--- src/rtl/pipe_trace_capture.sv ---
// pipe_trace_capture: observes the pipelined MIPS top. Each time the PC changes
// (while capture is enabled) it stores a {PC, WB result, HI, LO} record in a FIFO,
// then streams the records out one 32-bit word at a time over a valid/ready port.
module pipe_trace_capture #(
  parameter int DEPTH  = 8,
  parameter int DROP_W = 16
) (
  input  logic                     Clk,
  input  logic                     Reset,
  input  logic                     CaptureEn,
  input  logic                     Clear,
  input  logic [31:0]              PCResult,
  input  logic [31:0]              MEMWB_ALUResult,
  input  logic [31:0]              ALUhi,
  input  logic [31:0]              ALUlo,
  output logic [31:0]              TraceData,
  output logic                     TraceValid,
  input  logic                     TraceReady,
  output logic                     TraceLast,
  output logic [$clog2(DEPTH):0]   Count,
  output logic                     Overflow,
  output logic [DROP_W-1:0]        DropCount
);

  localparam int AW = $clog2(DEPTH);

  localparam logic [2:0] IDLE  = 3'd0;
  localparam logic [2:0] W_PC  = 3'd1;
  localparam logic [2:0] W_RES = 3'd2;
  localparam logic [2:0] W_HI  = 3'd3;
  localparam logic [2:0] W_LO  = 3'd4;

  logic [2:0]    state;
  logic [31:0]   prev_pc;
  logic [AW-1:0] wr_ptr;
  logic [AW-1:0] rd_ptr;
  logic [AW:0]   count;
  logic [AW:0]   count_next;

  // Record storage; data only, never reset.
  logic [31:0] mem_pc  [DEPTH];
  logic [31:0] mem_res [DEPTH];
  logic [31:0] mem_hi  [DEPTH];
  logic [31:0] mem_lo  [DEPTH];

  logic trig;
  logic full;
  logic accept;
  logic pop;
  logic push;
  logic drop;

  // Saturating increment for the dropped-record counter.
  function automatic logic [DROP_W-1:0] sat_inc(input logic [DROP_W-1:0] v);
    return (&v) ? v : v + DROP_W'(1);
  endfunction

  // Trigger, FIFO handshake and occupancy arithmetic.
  always_comb begin
    trig   = CaptureEn && (PCResult != prev_pc);
    full   = (count == (AW+1)'(DEPTH));
    accept = TraceValid && TraceReady;
    pop    = accept && (state == W_LO);
    // A pop on the same edge frees the slot, so a full FIFO can still accept.
    push   = trig && (!full || pop);
    drop   = trig && full && !pop;
    count_next = count;
    case ({push, pop})
      2'b10:   count_next = count + (AW+1)'(1);
      2'b01:   count_next = count - (AW+1)'(1);
      default: count_next = count;
    endcase
  end

  // Record write; Clear suppresses the push.
  always_ff @(posedge Clk) begin
    if (push && !Clear) begin
      mem_pc[wr_ptr]  <= PCResult;
      mem_res[wr_ptr] <= MEMWB_ALUResult;
      mem_hi[wr_ptr]  <= ALUhi;
      mem_lo[wr_ptr]  <= ALUlo;
    end
  end

  // Control state: previous PC, pointers, occupancy, status and output FSM.
  always_ff @(posedge Clk or negedge Reset) begin
    if (!Reset) begin
      prev_pc   <= 32'hFFFF_FFFF;
      wr_ptr    <= '0;
      rd_ptr    <= '0;
      count     <= '0;
      state     <= IDLE;
      Overflow  <= 1'b0;
      DropCount <= '0;
    end else begin
      prev_pc <= PCResult;
      if (Clear) begin
        wr_ptr    <= '0;
        rd_ptr    <= '0;
        count     <= '0;
        state     <= IDLE;
        Overflow  <= 1'b0;
        DropCount <= '0;
      end else begin
        if (push) wr_ptr <= wr_ptr + AW'(1);
        if (pop)  rd_ptr <= rd_ptr + AW'(1);
        count <= count_next;
        if (drop) begin
          Overflow  <= 1'b1;
          DropCount <= sat_inc(DropCount);
        end
        case (state)
          IDLE:    if (count != '0) state <= W_PC;
          W_PC:    if (accept) state <= W_RES;
          W_RES:   if (accept) state <= W_HI;
          W_HI:    if (accept) state <= W_LO;
          // Chain straight into the next record when one is waiting.
          W_LO:    if (accept) state <= (count_next != '0) ? W_PC : IDLE;
          default: state <= IDLE;
        endcase
      end
    end
  end

  // Output word selection from the head record; holds while the sink stalls.
  always_comb begin
    TraceValid = (state != IDLE);
    TraceLast  = (state == W_LO);
    TraceData  = 32'h0;
    case (state)
      W_PC:    TraceData = mem_pc[rd_ptr];
      W_RES:   TraceData = mem_res[rd_ptr];
      W_HI:    TraceData = mem_hi[rd_ptr];
      W_LO:    TraceData = mem_lo[rd_ptr];
      default: TraceData = 32'h0;
    endcase
  end

  assign Count = count;

endmodule

--- config.mk ---
export PLATFORM = ihp-sg13g2
export DESIGN_NAME = pipe_trace_capture
export DESIGN_NICKNAME = d
export VERILOG_FILES = /design/src/rtl/pipe_trace_capture.sv
export SDC_FILE = /design/constraint.sdc
export NUM_CORES = 1
export LEC_CHECK = 0
export BUFFER_PORTS_ARGS = -buffer_cell sg13g2_buf_2
export CAP_MARGIN = 40
export CORE_MARGIN = 20
export CORE_UTILIZATION = 60
export DETAILED_ROUTE_END_ITERATION = 7
export GPL_TIMING_DRIVEN = 0
export HOLD_SLACK_MARGIN = 0.02
export PLACE_DENSITY = 0.81
export SLEW_MARGIN = 0
export SYNTH_ARGS = -nofsm -noshare
export SYNTH_HDL_FRONTEND = slang
export SYNTH_SLANG_ARGS = --single-unit
--- constraint.sdc ---
create_clock -name Clk -period 2.2 [get_ports Clk]
set_clock_uncertainty 0.15 [all_clocks]
set_input_delay 0.22 -clock Clk [delete_from_list [all_inputs] [get_ports Clk]]
set_output_delay 0.22 -clock Clk [all_outputs]
set_load 0.01 [all_outputs]
==> results.cfg, run 1 <==
[routing]
drc = 0
postRouteAntennaNets = 0
wirelength_mm = 272
drt-metal2-wl_mm = 132
num_vias = 36300
wl_per_cell_microns = 52.8
route.metal3.wl_mm = 110
viasPerCell = 7.05
wl_metal4_mm = 29.2
dr.pass1.iters = 5
drt-initial-drc-count = 3593

[global_route]
grt_pass1_vias = 33700
grt_pass1_wl_mm = 320
grt_max_degree = 17
use_metal3 = 0.245
grt_use_metal4 = 0.0203
busiest_layer = Metal2
antenna_found_initial = 1
grtUsageTotal = 0.155
overflow = 0
metal2_usage = 0.364

[synthesis]
avgSynthCellArea_sq_um = 29.3
synth_compound_area_frac = 0.00942
synth_top_area_share = 0.562
synth_comb_area_leader = multiplexers
synth_warnings = 1
synth_area_sq_um = 94700
yosysSeqAreaShare = 0.562
synth-simple-area-share = 0.0170
synth.area.mux_share = 0.327
synth-xor-area-share = 0.00552
synth_cell_types = 34
netlist_instances = 3232
yosys.area.top_type = dfrbpq_1
synth-main-ff-cell = dfrbpq_1
ys_ff_latch = 1086
synth.area.top_cells = dfrbpq_1, mux2_1, mux4_1

[cells_and_area]
syn_to_final_growth_pct = 34.2
final_core_util = 0.815
diodes = 0
nets = 5278
instances_no_fill = 5152
layout_commonest_cell = mux2_1
layout_common_cells = mux2_1, dfrbpq_1, tiehi
fillCellCount = 4218
drive_gt1_frac = 0.183
fin_area_sq_um = 127000

[floorplanning]
pin_count = 188
die_w_microns = 437
die_area_sq_um = 191000
core_sq_um = 156000
start_util = 0.607
rows = 104
dieHeight_microns = 437
taps = 0

[setup_path]
end_kind = primary output
worst_setup_path_start_kind = register
cp.required_ns = 1.83
critPathLaunch = state[0]
worstPathMaxFanout = 8
worstPathArrival_ns = 2.20
timing.rr.start = prev_pc[24]
crit_type = register to primary output

[sta]
fin_ws_ns = -0.366
tns_ns = -88.71
timing.hold.ws_ns = 0.138
finalHoldViolCount = 0
period_minus_slack_ns = 2.57
worst_pin_slew_ns = 0.384
setup_violations = 957
drv_slew = 0
slew_headroom = 0.847
drv_fanout = 1
fmax_mhz = 390
grt_setup_unrepaired = true
period_share = 1.17

[placed_design]
portBuffers = 57
hpwl_mm = 170
dp.cells = 4556
place_ws_ns = -1.07
place_congestion = 0.504
dpl-instance-area_sq_um = 105000

[clock_network]
cts_made_buffers = 185
cts_tree = done
clock_latency_ns = 0.41
h-tree-depth = 5
cts_root_buffer = buf_16
clockBufferDepth = 4
cts.sinks = 1086
clkTransAtPathRegs_ns = 0.02

[status]
violations = fanout limit, setup timing
status = finished, violations left

[power_and_ir_drop]
cellPowerDensity_nw_per_um2 = 454
power_leakage_nw = 3330
vdd_drop_max_mv = 8.27
fin_total_pwr_mw = 57.7

[min_path]
hold_path.class = register to register
min_from = Overflow

[flow_run]
maxCapViolCount = 0
[logic make-up (layout without fill, tap and decap cells)]
family                    count (synthesis)  after routing
muxes                                  1428           1428
AOI/OAI and AO/OA                        83             83
buffers and inverters                   422           1319
DFF                                    1086           1086
other                                     1           1024
xor gates and xnor gates                 36             36
and+or+nand+nor                         176            176
[worst max-delay path, cell delays in order (launching register included)]
cell and delay [ns]:
dfrbpq_1 0.18, buf_4 0.11, inv_1 0.05, nor3_1 0.23, buf_2 0.23, buf_1 0.19
buf_2 0.24, a22oi_1 0.31, nand2_2 0.14, buf_2 0.12
[path summary, 6_finish.rpt]
check	slack [ns]	depth (start not counted)	to
hold reg to reg	0.14	2	Overflow
hold / removal	0.14	2	Overflow
min in group asynchronous	0.17	2	prev_pc[4]
setup / recovery	-0.37	9	TraceData[23]
setup reg to reg	-0.13	15	mem_hi[4][31]
max in group asynchronous	1.03	5	state[0]
[power by group]
group | internal, mW | switching [mW]
clock network | 12.8 | 6.62
registers | 30.3 | 1.18
logic | 3.63 | 3.23
total | 46.7 | 11.0
[per-layer routing]
metal	part of all wire	vias to the layer above
Metal5	0.0055	-
Metal3	0.40	2243
Metal1	-	15900
Metal2	0.48	18100
Metal4	0.11	93
[layout make-up]
class                      instances  area, sq um  share of cell area
sequential                      1086        53200               0.418
tie                             1024         7430              0.0584
clock inverter                     1         7.26           0.0000571
timing repair buffer             727        15600               0.123
buffer                           354         7590              0.0597
clock buffer                     193         8750              0.0689
multi-input combinational       1723        34300               0.270
inverter                          44          240             0.00188
[sequential cells by signal, indices dropped and copies added (netlist names), 4 cells and up]
| name | count |
|---|---|
| DropCount | 16 |
| mem_hi | 256 |
| mem_lo | 256 |
| mem_pc | 256 |
| Count | 4 |
| mem_res | 256 |
| prev_pc | 32 |
[cells in the mapped netlist, types with 3 or more instances]
cell type	number
mux2_1	1172
dfrbpq_1	1086
mux4_1	256
buf_1	182
buf_16	87
buf_8	67
a22oi_1	66
inv_1	44
nand2_1	41
buf_2	38
xor2_1	35
nor2_1	31
nand4_1	18
nor2b_1	18
nand3_1	17
nor3_1	15
nor4_1	8
o21ai_1	7
a21oi_1	6
and2_1	6
and4_1	6
and3_2	5
buf_4	4
a221oi_1	3
nand2b_1	3
[timing repair]
| action | CTS | global route |
|---|---|---|
| pin swaps | 61 | 68 |
| hold endpoints to repair | 1046 | 10 |
| endpoints found under the setup margin | 915 | 1022 |
| hold buffers | 131 | 2 |
| gates resized for setup | 616 | 506 |
| setup buffers | 59 | 245 |
No activity file was read; power rests on OpenSTA's default activity.
==> run 2: changes to the inputs <==
--- a/config.mk
+++ b/config.mk
@@ -13,6 +13,7 @@
 export GPL_TIMING_DRIVEN = 0
 export HOLD_SLACK_MARGIN = 0.02
 export PLACE_DENSITY = 0.81
+export RECOVER_POWER = 50
 export SLEW_MARGIN = 0
 export SYNTH_ARGS = -nofsm -noshare
 export SYNTH_HDL_FRONTEND = slang
==> run 2 against run 1 <==
Effect of this change: critical path type is now input port to register; core utilization shrank 0.39 points; total power is essentially flat; combinational power shrank 0.7%; sequential power is essentially flat; the flow still finishes with violations (fanout limit, setup timing).
==> results.cfg, run 2 (same netlist as run 1, synthesis figures left out) <==
[routing]
maxUsedRoutingLayer = Metal5
wirelength_mm = 272
num_vias = 36300
drt-metal2-wl_mm = 130
wl_metal4_mm = 30.6
route.metal3.wl_mm = 109
wl_per_cell_microns = 52.7
postRouteAntennaNets = 0
viasPerCell = 7.04
drt-initial-drc-count = 3395
drc = 0
dr.pass1.iters = 5

[min_path]
hold_path.class = register to register
min_from = Overflow
timing.hold.worst_endpoint = Overflow
hold-path-cell-count = 2

[clock_network]
h-tree-depth = 5
cts_tree = done
clockBufferDepth = 4
cts_made_buffers = 185
clkTransAtPathRegs_ns = 0.03
cts_root_buffer = buf_16
clock_latency_ns = 0.41
cts.sinks = 1086

[setup_path]
cp.required_ns = 2.33
critPathBufInv = 11
r2r_slack_ns = -0.15
crit_type = input port to register
timing.rr.start = prev_pc[24]
worstPathArrival_ns = 2.76
worstPathMaxFanout = 8
reg2reg_to = mem_hi[4][31]
slowest_delay_ns = 0.43
end_kind = register
worst_setup_path_start_kind = input port
crit_family = buffers and inverters
r2r_cells = 15
worst_path_max_delay_cell = dlygate4sd3_1
cp_common_cell = buf_8
path_cells = buf_8 > dlygate4sd3_1 > buf_1 > xor2_1 > nand4_1 > nor4_2 > a21oi_1 > buf_4 > nand4_1 > buf_8 > buf_8 > buf_8 > buf_16 > buf_16 > buf_1 > buf_2 > mux2_1

[floorplanning]
dieHeight_microns = 437
die_w_microns = 437
taps = 0
die_area_sq_um = 191000
core_sq_um = 156000
start_util = 0.607
pin_count = 188
rows = 104

[placed_design]
place_congestion = 0.504
dpl-instance-area_sq_um = 105000
dp.cells = 4556
place_ws_ns = -1.07
hpwl_mm = 170
portBuffers = 57

[cells_and_area]
layout_commonest_cell = mux2_1
fin_area_sq_um = 127000
fillCellCount = 4287
nets = 5278
layout_common_cells = mux2_1, dfrbpq_1, tiehi
diodes = 0
drive_gt1_frac = 0.172
syn_to_final_growth_pct = 33.6
instances_no_fill = 5152

[sta]
worst_pin_slew_ns = 0.373
fmax_mhz = 380
tns_ns = -287.63
setup_violations = 1072
drv_slew = 0
period_share = 1.20
fin_ws_ns = -0.434
slew_headroom = 0.851
period_minus_slack_ns = 2.63
drv_fanout = 1
grt_setup_unrepaired = true
finalHoldViolCount = 0
timing.hold.ws_ns = 0.137

[power_and_ir_drop]
power_leakage_nw = 3340
cellPowerDensity_nw_per_um2 = 456
vdd_drop_max_mv = 8.22

[global_route]
grt_pass1_vias = 33700
overflow = 0
grt_pass1_wl_mm = 320
grt_max_degree = 17
antenna_found_initial = 1
grtUsageTotal = 0.155

[status]
violations = fanout limit, setup timing
status = finished, violations left

[flow_run]
maxCapViolCount = 0
## run 2: cell count changes in the layout (fill, tap and decap cells not counted)
cell | previous run | this run
a21oi_1 | 6 | 7
a21oi_2 | 1 | 0
buf_1 | 304 | 361
buf_2 | 110 | 87
buf_8 | 233 | 199
nor2_1 | 31 | 32
nor2_2 | 1 | 0
## run 2: routing by layer
layer / global-route usage / up-vias
Metal5: 0.00268 / -
Metal2: 0.364 / 18000
Metal1: - / 15900
Metal3: 0.245 / 2316
Metal4: 0.0203 / 105
## run 2: worst max-delay path by stage
stage	start	endpoint	slack [ns]	cells past startpoint
final	PCResult[22]	mem_hi[4][31]	-0.43	17
after global routing	PCResult[22]	mem_hi[4][31]	-0.50	17
after CTS	rd_ptr[2]	TraceData[16]	-0.35	9
after detailed placement	rd_ptr[2]	TraceData[28]	-1.07	10
after global placement	rd_ptr[2]	TraceData[28]	-0.69	8
after floorplan	PCResult[25]	mem_hi[3][0]	0.56	11
## run 2: what timing repair did
action	in CTS	in global routing
setup buffers	59	245
hold buffers	131	2
hold endpoints to repair	1046	10
resized for setup	616	506
setup endpoints to repair	915	1022
pin swaps	61	68
## run 2: tightest hold or removal path, delay by kind of cell (launching register included)
family | cells | cell delay, ns
flops | 1 | 0.17
compound gates | 1 | 0.05
simple gates | 1 | 0.03
## run 2: through the flow
stage,power [mW],utilization
6_report,57.7,0.811
5_1_grt,58.6,0.811
4_1_cts,56.3,0.767
3_5_place_dp,37.1,0.670
3_3_place_gp,36.8,0.658
2_1_floorplan,35.0,-
## run 2: power by group
part	internal (mW)	switching, mW
Sequential	30.3	1.18
Clock	12.8	6.61
Combinational	3.58	3.23
## run 2: final cells by class
class                           count  area (sq um)  share of cell area
Buffer                            354          7080              0.0559
Clock buffer                      193          8750              0.0692
Clock inverter                      1          7.26           0.0000574
Inverter                           44           240             0.00189
Multi-Input combinational cell   1723         34300               0.271
Sequential cell                  1086         53200               0.420
Tie cell                         1024          7430              0.0587
Timing Repair Buffer              727         15500               0.123
